### src/rtl/lsu_pkg.sv
// lsu_pkg: funct3 encodings, FSM state type and legality helpers shared by the load/store unit
package lsu_pkg;
   localparam logic [2:0] F3_B  = 3'b000;
   localparam logic [2:0] F3_H  = 3'b001;
   localparam logic [2:0] F3_W  = 3'b010;
   localparam logic [2:0] F3_BU = 3'b100;
   localparam logic [2:0] F3_HU = 3'b101;
   typedef enum logic [1:0] {IDLE, REQ, WAIT_R, RESP} state_t;
   function automatic logic is_misaligned(input logic [2:0] funct3, input logic [1:0] ofs);
      return ((funct3 == F3_H || funct3 == F3_HU) && ofs[0]) || (funct3 == F3_W && ofs != 2'b00);
   endfunction
   function automatic logic is_legal(input logic is_store, input logic [2:0] funct3);
      return is_store ? (funct3 == F3_B || funct3 == F3_H || funct3 == F3_W)
                      : (funct3 == F3_B || funct3 == F3_H || funct3 == F3_W || funct3 == F3_BU || funct3 == F3_HU);
   endfunction
endpackage

### src/rtl/lsu_align.sv
// lsu_align: store lane steering/strobes and load lane extraction with sign/zero extension
module lsu_align
   import lsu_pkg::*;
(
   input  logic [2:0]  funct3,
   input  logic [1:0]  ofs,
   input  logic [31:0] st_data,
   input  logic [31:0] ld_word,
   output logic [3:0]  st_strb,
   output logic [31:0] st_lanes,
   output logic [31:0] ld_data
);
   logic [7:0]  ld_byte;
   logic [15:0] ld_half;
   logic        sx;
   always_comb begin
      st_strb  = funct3 == F3_B ? 4'b0001 << ofs : funct3 == F3_H ? (ofs[1] ? 4'b1100 : 4'b0011) : 4'b1111;
      st_lanes = funct3 == F3_B ? {4{st_data[7:0]}} : funct3 == F3_H ? {2{st_data[15:0]}} : st_data;
      ld_byte  = ld_word[{ofs, 3'b000} +: 8];
      ld_half  = ofs[1] ? ld_word[31:16] : ld_word[15:0];
      sx       = funct3 == F3_B || funct3 == F3_H;
      ld_data  = (funct3 == F3_B || funct3 == F3_BU) ? {{24{sx & ld_byte[7]}}, ld_byte}
               : (funct3 == F3_H || funct3 == F3_HU) ? {{16{sx & ld_half[15]}}, ld_half}
               : ld_word;
   end
endmodule

### src/rtl/lsu.sv
// lsu: single-outstanding load/store unit between the ALU and a valid/ready data-memory bus
module lsu
   import lsu_pkg::*;
(
   input  logic        clk,
   input  logic        rst_n,
   input  logic        req_valid,
   output logic        req_ready,
   input  logic        req_is_store,
   input  logic [2:0]  req_funct3,
   input  logic [31:0] req_addr,
   input  logic [31:0] req_wdata,
   input  logic [4:0]  req_rd,
   output logic        mem_valid,
   input  logic        mem_ready,
   output logic [31:0] mem_addr,
   output logic        mem_we,
   output logic [3:0]  mem_wstrb,
   output logic [31:0] mem_wdata,
   input  logic        mem_rvalid,
   input  logic [31:0] mem_rdata,
   output logic        wb_valid,
   output logic [4:0]  wb_rd,
   output logic [31:0] wb_data,
   output logic        fault,
   output logic [31:0] fault_addr
);
   state_t      state, state_nx;
   logic [2:0]  f3_q;
   logic [1:0]  ofs_q;
   logic [4:0]  rd_q;
   logic        accept, bad;
   logic [3:0]  al_strb;
   logic [31:0] al_lanes, al_rdata;
   assign req_ready = state == IDLE;
   assign mem_valid = state == REQ;
   assign wb_valid  = state == RESP;
   assign accept    = req_valid && req_ready;
   assign bad       = !is_legal(req_is_store, req_funct3) || is_misaligned(req_funct3, req_addr[1:0]);
   // One aligner serves both directions: live request fields in IDLE, latched ones while a load is pending
   lsu_align u_align (
      .funct3   (req_ready ? req_funct3 : f3_q),
      .ofs      (req_ready ? req_addr[1:0] : ofs_q),
      .st_data  (req_wdata),
      .ld_word  (mem_rdata),
      .st_strb  (al_strb),
      .st_lanes (al_lanes),
      .ld_data  (al_rdata)
   );
   always_ff @(posedge clk) state <= !rst_n ? IDLE : state_nx;
   always_comb begin
      state_nx = state;
      state_nx = state == IDLE   ? (accept && !bad ? REQ : IDLE)
               : state == REQ    ? (mem_ready ? (mem_we ? IDLE : WAIT_R) : REQ)
               : state == WAIT_R ? (mem_rvalid ? RESP : WAIT_R)
               : IDLE;
   end
   always_ff @(posedge clk) begin
      if (!rst_n) begin
         mem_addr   <= '0;
         mem_we     <= 1'b0;
         mem_wstrb  <= '0;
         mem_wdata  <= '0;
         wb_rd      <= '0;
         wb_data    <= '0;
         fault      <= 1'b0;
         fault_addr <= '0;
         f3_q       <= '0;
         ofs_q      <= '0;
         rd_q       <= '0;
      end else begin
         fault <= accept && bad;
         if (accept && bad)
            fault_addr <= req_addr;
         if (accept && !bad) begin
            mem_addr  <= {req_addr[31:2], 2'b00};
            mem_we    <= req_is_store;
            mem_wstrb <= req_is_store ? al_strb : 4'b0000;
            mem_wdata <= req_is_store ? al_lanes : 32'h0;
            f3_q      <= req_funct3;
            ofs_q     <= req_addr[1:0];
            rd_q      <= req_rd;
         end
         if (state == WAIT_R && mem_rvalid) begin
            wb_rd   <= rd_q;
            wb_data <= al_rdata;
         end
      end
   end
endmodule
### config.mk
export PLATFORM = asap7
export DESIGN_NAME = lsu
export DESIGN_NICKNAME = d
export VERILOG_FILES = /design/src/rtl/lsu_pkg.sv /design/src/rtl/lsu_align.sv /design/src/rtl/lsu.sv
export SDC_FILE = /design/constraint.sdc
export NUM_CORES = 1
export LEC_CHECK = 0
export ABC_AREA = 1
export ABC_CLOCK_PERIOD_IN_PS = 305
export BUFFER_PORTS_ARGS = -buffer_cell BUFx2_ASAP7_75t_R
export CORE_MARGIN = 1
export CORE_UTILIZATION = 45
export CORNER = BC
export DETAILED_ROUTE_END_ITERATION = 7
export PLACE_DENSITY = 0.8
export SLEW_MARGIN = 20
export SYNTH_ARGS = -nofsm -noshare
export SYNTH_HDL_FRONTEND = slang
export SYNTH_SLANG_ARGS = --single-unit
### constraint.sdc
# times in ps, capacitances in fF
create_clock -name clk -period 305 [get_ports clk]
set_clock_uncertainty 10 [all_clocks]
set_input_delay 15.25 -clock clk [delete_from_list [all_inputs] [get_ports clk]]
set_output_delay 15.25 -clock clk [all_outputs]
set_load 1 [all_outputs]
==> flow_summary_export.csv, run 1 <==
group,metric,value,unit
finish,diodes,0,
cts,path_clk_slew,13,ps
yosys,syn_area,120,µm²
setup_path,end_kind,"flop",
setup_path,r2r_cells,10,
floorplan,die_area,337,µm²
cts,cts-htree-levels,4,
global_routing,grt_first_pass_wirelength,5170,µm
setup_path,worst-endpoint-arrival,330,ps
yosys,syn_inst,1015,
flow_run,drv_cap,0,
setup_path,r2r_start,"state[1]",
floorplan,start_util,45.5,%
sta,holdWs,-1.05,ps
min_path,hold_depth,8,
setup_path,r2r_end,"wb_data[10]",
route,highest_layer,"M5",
placement,placed_cell_area,139,µm²
setup_path,cpLargestDelayFamily,"simple AND/OR/NAND/NOR gates",
sta,finalCriticalPeriod,292,ps
setup_path,worstSetupPathType,"flop to flop",
route,via_per_inst,6.40,
route,drtAntennaViolNets,0,
yosys,yosysMostFrequentCell,"INVx1",
finish,design_area,174,µm²
placement,dp_hpwl,2190,µm
yosys,synth_top_cell_by_area,"DFFHQNx1",
finish,nNetsFinal,1722,
power_and_ir_drop,powerDensity,13100,nW/µm²
min_path,hold_path_class,"input pin to flop",
sta,setup_viol,0,
yosys,synth_comb_area_leader,"compound AO/OA/AOI/OAI gates",
status,status,"complete, but fails checks",
floorplan,die_w,18.4,µm
sta,timing.setup.tns,0,ps
route,totalWireLength,3400,µm
placement,gp_congestion,0.585,
global_routing,grt.total_usage,11.7,%
finish,drive_above_1_share,50.0,%
yosys,synth_flop_cell,"DFFHQNx1",
sta,max_slew_margin,66.3,%
yosys,ys_seq_elements,149,
route,drt-m2-wl,1120,µm
setup_path,crit_chain,"BUFx3 -> NAND2x2 -> INVx3 -> AOI21x1 -> NAND2x2 -> NOR2x2 -> AO21x1 -> OAI21x1 -> BUFx2 -> AOI21x1",
setup_path,cp_slowest_cell,"DFFHQNx1",
floorplan,rows,60,
sta,finalHoldViolations,1,
power_and_ir_drop,p_leak,106,nW
route,wl_m4,366,µm
cts,cts.sinks,149,
sta,tightest_slew,108,ps
setup_path,cp.required,343,ps
setup_path,critPathBufInv,3,
yosys,synth.avg_cell_area,0.119,µm²
route,drt-wirelength-per-cell,1.95,µm
route,dr.first_iter.drc_count,128,
min_path,holdCritStartpoint,"req_wdata[31]",
min_path,whs_endpoint,"mem_wdata[31]",
yosys,synth_xor_xnor_area_share,0,%
yosys,synth_cell_types,25,
power_and_ir_drop,irDropWorstVdd,5.59,mV
global_routing,grt_overflow,0,
yosys,ys_seq_area_share,36.1,%
setup_path,crit_path_max_fanout,11,
finish,area_growth,44.2,%
cts,cts_buffers,17,
global_routing,grt_max_degree,43,
setup_path,crit_path_max_incr_delay,53,ps
sta,fmax,3430,MHz
sta,fin_crit_sh,95.7,%
yosys,synth_adder_area_share,0,%
yosys,synthTopCellsByArea,"DFFHQNx1 36%, AOI21x1 15%, OA21x2 6.4%",
yosys,yosys.area_share.simple,17.4,%
cts,root_buffer,"BUFx4",
floorplan,coreArea,264,µm²
setup_path,reg2reg_slack,13,ps
yosys,synth_commonest_cells,"176 x INVx1, 156 x AOI21x1, 149 x DFFHQNx1",
placement,numPortBuffers,249,
cts,tritoncts,"done",
global_routing,grt_pass1_vias,10600,
sta,slew_viol_final,0,
cts,clock_latency,62,ps
yosys,ys_async_sr_fraction,0,%
finish,fill_cells,1256,
route,dr.pass1.iters,4,
cts,clock_path_buffers,2,
yosys,synth-compound-area-share,34.7,%
floorplan,ios,252,
route,drc_errors,0,
route,m3_length,1750,µm
route,vias,11200,
setup_path,cp-start-kind,"flop",
status,violations,"hold timing",
yosys,synth_top_area_share,36.1,%
yosys,synth_warnings,1,
floorplan,die_h,18.4,µm
sta,grt_setup_unrepaired,"no",
worst max path at each step:
stage	from	to	slack, ps	depth (start not counted)
after floorplan	state[0]	wb_data[21]	67	9
after global placement	state[1]	wb_data[12]	32	9
after detailed placement	state[1]	wb_data[10]	29	9
after CTS	state[1]	wb_data[10]	10	10
after global routing	state[1]	wb_data[10]	4	10
final	state[1]	wb_data[10]	13	10
power breakdown:
| part | leakage, nW | internal (mW) | switching, mW | total, mW |
|---|---|---|---|---|
| clock | 5.94 | 0.514 | 0.348 | 0.863 |
| combinational | 76.0 | 0.279 | 0.306 | 0.585 |
| sequential | 24.4 | 0.793 | 0.0281 | 0.821 |
sequential cells by signal, summed over array words and instances, names as in the netlist:
name	cells
wb_data	32
mem_wstrb	4
wb_rd	5
mem_addr	30
mem_we	1
fault	1
state	2
rd_q	5
mem_wdata	32
ofs_q	2
f3_q	3
fault_addr	32
logic make-up after synthesis:
group	after synthesis
AO/OA/AOI/OAI	388
buffers and inverters	255
AND/OR/NAND/NOR	222
flip-flops	149
other	1
final cells by class:
cell class | instances | area [µm²] | area share (%)
Timing Repair Buffer | 652 | 48.4 | 27.9
Multi-Input combinational cell | 610 | 62.8 | 36.2
Clock inverter | 9 | 2.07 | 1.19
Clock buffer | 23 | 5.22 | 3.01
Tap cell | 120 | 3.50 | 2.02
Tie cell | 2 | 0.0875 | 0.0504
Sequential cell | 149 | 43.4 | 25.0
Inverter | 180 | 7.99 | 4.61
tightest hold or removal path: cells and delay by family:
family / cells / cell delay, ps
buffers and inverters: 3 / 29
and+or+nand+nor: 2 / 17
AOI/OAI and AO/OA: 3 / 22
cell usage in the layout (no fill, tap or decap), drive strengths merged:
| cell type | count |
|---|---|
| BUF | 675 |
| INV | 184 |
| AOI21 | 156 |
| DFFHQN | 149 |
| AO21 | 86 |
| NOR2 | 85 |
| OA21 | 76 |
| OAI21 | 61 |
| NAND2 | 61 |
| AND3 | 39 |
| AND2 | 26 |
| NOR3 | 8 |
| OA211 | 5 |
| CKINVDC | 5 |
| AO22 | 3 |
| NAND3 | 2 |
| TIELO | 2 |
| OR4 | 1 |
| AOI211 | 1 |
what timing repair did:
| item | in CTS | in global routing |
|---|---|---|
| setup buffers | 0 | 0 |
| hold endpoints to repair | 144 | 42 |
| hold buffers | 276 | 96 |
| resized for setup | 0 | 1 |
| endpoints found under the setup margin | 0 | 6 |
through the flow:
stage          util, %  cells  total power [mW]  setup slack (ps)
3_3_place_gp      52.6   1341              1.29              31.8
3_5_place_dp      52.6   1341              1.30              28.7
4_1_cts           63.0   1649              2.23              9.74
6_report          65.7   1745              2.27              13.1
2_1_floorplan        -   1016              1.19              67.2
5_1_grt           65.7   1745              2.32              3.93
metal layers:
layer | global-route usage (%) | up-vias
M1 | - | 4440
M2 | 24.3 | 5764
M3 | 24.9 | 784
M4 | 3.68 | 177
M5 | 3.74 | 0
M6 | 0 | 0
M7 | 0 | -
No activity file was read; power rests on OpenSTA's default activity.
==> inputs of run 2 (changes only) <==
- CORE_ASPECT_RATIO: not set -> 1.25
==> run 2 against run 1 <==
The flow finishes with violations (setup timing). Fmax fell by 4.5%. Wire length rose by 4.8%. Total power fell by 4.3%. Critical path depth fell by 1. Sequential power barely moved. Combinational power fell by 1%. Non-clock buffer count fell by 5. Register-to-register slack got worse by 14 ps. Largest cell class unchanged. Final area fell by 1.1%. Clock-buffer cell count fell by 2. Worst setup slack got worse by 14 ps. Global-route usage rose by 0.28 points.
==> flow_summary_export.csv, run 2 (synthesized netlist as in run 1, its figures left out) <==
group,metric,value,unit
sta,fmax,3270,MHz
finish,reg_top3,"fault_addr: 32 flops, mem_wdata: 32 flops, wb_data: 32 flops",
global_routing,grt_first_pass_wirelength,5220,µm
sta,holdWs,0.197,ps
cts,cts_resized,0,
sta,slew_viol_final,0,
min_path,hold_path_class,"input pin to flop",
setup_path,cp-start-kind,"flop",
finish,nNetsFinal,1717,
global_routing,grt_pass1_vias,10400,
setup_path,cp.required,343,ps
cts,cts_buffers,17,
finish,diodes,0,
route,via_per_inst,6.54,
sta,fin_crit_sh,100,%
cts,cts.sinks,149,
power_and_ir_drop,power,2.17,mW
cts,cts-htree-levels,4,
cts,path_clk_slew,13,ps
global_routing,grt_overflow,0,
sta,setup_viol,1,
route,dr.pass1.iters,4,
min_path,hold_depth,8,
cts,clock_path_buffers,2,
sta,tightest_slew,113,ps
sta,finalCriticalPeriod,306,ps
cts,clock_latency,63,ps
sta,max_slew_margin,64.7,%
cts,postCtsSetupBuffers,0,
setup_path,r2r_end,"wb_data[10]",
placement,numPortBuffers,249,
setup_path,r2r_cells,9,
setup_path,worst-endpoint-arrival,344,ps
route,drtAntennaViolNets,0,
floorplan,die_w,16.6,µm
cts,tritoncts,"done",
setup_path,r2r_start,"state[0]",
finish,design_area,172,µm²
status,status,"complete, but fails checks",
placement,dp_hpwl,2180,µm
setup_path,cp_slowest_cell,"DFFHQNx1",
global_routing,grt.total_usage,11.9,%
finish,seqCellArea,43.4,µm²
setup_path,reg2reg_slack,-0.7,ps
floorplan,ios,252,
cts,root_buffer,"BUFx4",
finish,post-route-util,65.1,%
finish,multiInputGateArea,62.8,µm²
placement,gp_congestion,0.556,
sta,setup_slack,-0.681,ps
finish,final_cell_mix,"619 x BUFx2, 175 x INVx1, 156 x AOI21x1",
placement,placed_cell_area,139,µm²
setup_path,crit_path_max_incr_delay,62,ps
cts,ctsHoldBuffers,280,
setup_path,crit_chain,"AOI21x1 -> INVx1 -> NAND2x2 -> NOR2x2 -> BUFx3 -> INVx1 -> AO21x1 -> OAI21x1 -> AOI21x1",
sta,finalHoldViolations,0,
setup_path,crit_path_max_fanout,16,
power_and_ir_drop,irDropWorstVdd,4.55,mV
route,vias,11500,
flow_run,drv_cap,0,
floorplan,coreArea,264,µm²
power_and_ir_drop,powerDensity,12600,nW/µm²
finish,area_growth,42.7,%
route,drc_errors,0,
global_routing,grt_max_degree,66,
setup_path,end_kind,"flop",
route,totalWireLength,3570,µm
finish,fill_cells,1130,
min_path,whs_endpoint,"wb_data[1]",
finish,final_common_cell,"BUFx2",
finish,drive_above_1_share,49.8,%
floorplan,start_util,45.6,%
status,violations,"setup timing",
min_path,holdCritStartpoint,"mem_rdata[17]",
floorplan,rows,67,
setup_path,worstSetupPathType,"flop to flop",
power_and_ir_drop,p_leak,104,nW
route,drt-wirelength-per-cell,2.03,µm
route,dr.first_iter.drc_count,135,
floorplan,die_area,337,µm²
floorplan,die_h,20.3,µm
## run 2: cell types whose count changed in the layout (fill, tap and decap cells not counted), sizes merged
cell,delta
INV,+6
BUF,-7
CKINVDC,-4
## run 2: per-layer routing
metal / track usage (%) / up-vias / routed length, µm
M2: 24.5 / 5963 / 1120
M4: 3.95 / 192 / 385
M3: 25.7 / 876 / 1870
M1: - / 4430 / -
M6: 0 / 2 / 0
M5: 3.67 / 2 / 184
M7: 0 / - / 2
## run 2: how the worst max path moves through the flow
stage / from / endpoint / slack (ps) / cells past startpoint
after floorplan: state[0] / wb_data[21] / 67 / 9
after global placement: state[0] / wb_data[14] / 24 / 9
after detailed placement: state[0] / wb_data[10] / 18 / 9
after CTS: state[0] / wb_data[10] / 15 / 9
after global routing: state[0] / wb_data[12] / -5 / 9
final: state[0] / wb_data[10] / -0.7 / 9
## run 2: through the flow
stage	setup slack [ps]	instances	setup TNS [ps]
after floorplan	67.2	1016	0
after global placement	23.6	1352	0
after detailed placement	18.3	1352	0
after CTS	14.9	1664	0
after global routing	-5.37	1754	-20.2
final	-0.681	1754	-0.681
## run 2: power by group
group / switching [mW] / internal [mW] / leakage, nW
Combinational: 0.307 / 0.271 / 74.9
Sequential: 0.0293 / 0.793 / 24.4
Clock: 0.333 / 0.437 / 5.09
## run 2: cell type report
| type | count | area share, % |
|---|---|---|
| clock buffers | 21 | 2.61 |
| clock inverters | 11 | 0.722 |
| inverters | 180 | 4.65 |
| multi-input cells | 610 | 36.6 |
| flip-flops and latches | 149 | 25.3 |
| well taps | 134 | 2.28 |
| tie cells | 2 | 0.0510 |
| repair buffers | 647 | 27.8 |
## run 2: critical path, delay by kind of cell (launching register included)
| family | cells | cell delay [ps] |
|---|---|---|
| compound gates | 4 | 67 |
| buf+inv | 3 | 91 |
| flops | 1 | 62 |
| simple gates | 2 | 46 |
==> inputs of run 3 (changes only) <==
- CORE_UTILIZATION: 45 -> 54
- PLACE_DENSITY: 0.8 -> 0.91
==> run 3 against run 2 <==
The flow now finishes without violations. Wire length grew 11%. Non-clock buffer count decreased by 1. First-iteration DRC count increased by 100%. Final area fell by 0.19%. Fmax increased by 1.2%. Critical endpoint is now wb_data[6]. Largest cell class unchanged.
==> flow_summary_export.csv, run 3 (synthesized netlist as in run 1, its figures left out) <==
group,metric,value,unit
sta,setup_viol,0,
finish,drive_above_1_share,49.8,%
route,drtAntennaViolNets,0,
route,via_per_inst,6.93,
finish,area_growth,42.4,%
power_and_ir_drop,p_leak,105,nW
power_and_ir_drop,irDropWorstVdd,5.45,mV
floorplan,ios,252,
sta,timing.setup.tns,0,ps
power_and_ir_drop,sw_frac_of_total,32.3,%
cts,path_clk_slew,13,ps
placement,gp_congestion,0.584,
floorplan,die_w,15.4,µm
sta,finalCriticalPeriod,302,ps
global_routing,grt_max_degree,43,
global_routing,grt_first_pass_wirelength,5470,µm
setup_path,crit_path_start,"state[0]",
floorplan,rows,61,
floorplan,start_util,55.0,%
setup_path,reg2reg_slack,3,ps
route,wl_m4,517,µm
placement,place_ws,26.3,ps
setup_path,cp.required,346,ps
flow_run,drv_cap,0,
route,drt-wirelength-per-cell,2.28,µm
placement,dp_hpwl,2090,µm
cts,root_buffer,"BUFx4",
power_and_ir_drop,internal_power,1.45,mW
global_routing,grt_overflow,0,
sta,max_slew_margin,64.8,%
placement,numPortBuffers,249,
power_and_ir_drop,switchingPower,691,µW
sta,slew_viol_final,0,
power_and_ir_drop,p_seq_share,38.5,%
global_routing,grt_pass1_vias,10900,
setup_path,cp-start-kind,"flop",
sta,fin_crit_sh,99.0,%
route,dr.pass1.iters,4,
floorplan,die_h,18.7,µm
setup_path,worst-endpoint-arrival,343,ps
setup_path,r2r_start,"state[0]",
setup_path,end_kind,"flop",
cts,postCtsSetupBuffers,0,
cts,clock_path_buffers,2,
finish,final_cell_mix,"616 x BUFx2, 175 x INVx1, 156 x AOI21x1",
sta,finalHoldViolations,0,
route,dr.first_iter.drc_count,275,
setup_path,crit_path_max_fanout,15,
min_path,hold_path_class,"input pin to flop",
floorplan,coreArea,219,µm²
sta,tightest_slew,113,ps
finish,final_common_cell,"BUFx2",
power_and_ir_drop,p_clk_share,34.1,%
cts,cts_buffers,17,
global_routing,grt.total_usage,15.0,%
min_path,holdCritStartpoint,"req_funct3[2]",
cts,clock_latency,62,ps
cts,cts-htree-levels,4,
route,drc_errors,0,
route,totalWireLength,3980,µm
finish,nNetsFinal,1716,
status,status,"finished clean",
route,highest_layer,"M7",
finish,diodes,0,
power_and_ir_drop,power_frac_comb,27.4,%
sta,fmax,3310,MHz
setup_path,worstSetupPathType,"flop to flop",
sta,setup_slack,2.91,ps
route,drt-m2-wl,1090,µm
floorplan,die_area,287,µm²
power_and_ir_drop,powerDensity,12500,nW/µm²
cts,cts.sinks,149,
finish,reg_top3,"fault_addr: 32 flops, mem_wdata: 32 flops, wb_data: 32 flops",
route,m3_length,2090,µm
route,vias,12100,
cts,tritoncts,"done",
-- run 3: worst paths after layout --
kind | end | cells past startpoint
worst min register to register | wb_data[31] | 2
worst max register to register | wb_data[6] | 10
worst min-delay path | f3_q[2] | 5
worst max-delay path | wb_data[6] | 10
-- run 3: final cells by class --
class	instances	area (µm²)
inverters	180	7.98
flip-flops and latches	149	43.5
multi-input cells	610	62.8
fillers	798	47.4
clock inverters	12	1.56
repair buffers	646	48.0
well taps	122	3.56
tie cells	2	0.0875
clock buffers	19	3.92
-- run 3: power by group through the flow --
| stage | Combinational [mW] | Clock [mW] | Sequential, mW |
|---|---|---|---|
| after floorplan | 0.347 | 0 | 0.841 |
| after detailed placement | 0.449 | 0 | 0.845 |
| after CTS | 0.536 | 0.721 | 0.823 |
| after global placement | 0.445 | 0 | 0.845 |
| final | 0.587 | 0.731 | 0.824 |
| after global routing | 0.604 | 0.749 | 0.825 |
-- run 3: per-stage QoR --
step	utilization, %	total power, mW	cells	instance area [µm²]	hold slack [ps]
2_1_floorplan	-	1.19	1016	120	9.17
3_3_place_gp	63.6	1.29	1342	139	23.4
3_5_place_dp	63.6	1.29	1342	139	23.5
4_1_cts	75.3	2.08	1649	165	-28.1
5_1_grt	78.3	2.18	1740	171	-0.701
6_report	78.3	2.14	1740	171	1.69
-- run 3: worst max-delay path, cell delays in order (launching register included) --
cell and delay, ps:
DFFHQNx2 60, NAND2x2 27, INVx3 14, AOI21x1 16, INVx2 29, NAND2x1 65
NOR2x1 19, OAI21x1 13, NAND2x1 8, BUFx2 15, AOI21x1 8
-- run 3: per-layer routing --
| metal | GRT usage, % | up-vias |
|---|---|---|
| M1 | - | 4427 |
| M2 | 29.6 | 6131 |
| M3 | 32.9 | 1210 |
| M4 | 4.96 | 277 |
| M5 | 5.30 | 4 |
| M6 | 0 | 2 |
| M7 | 0 | - |
-- run 3: repair_timing --
action,CTS,global route
endpoints found under the setup margin,0,1
hold buffers,276,91
hold endpoints to repair,148,43
resized for setup,0,1
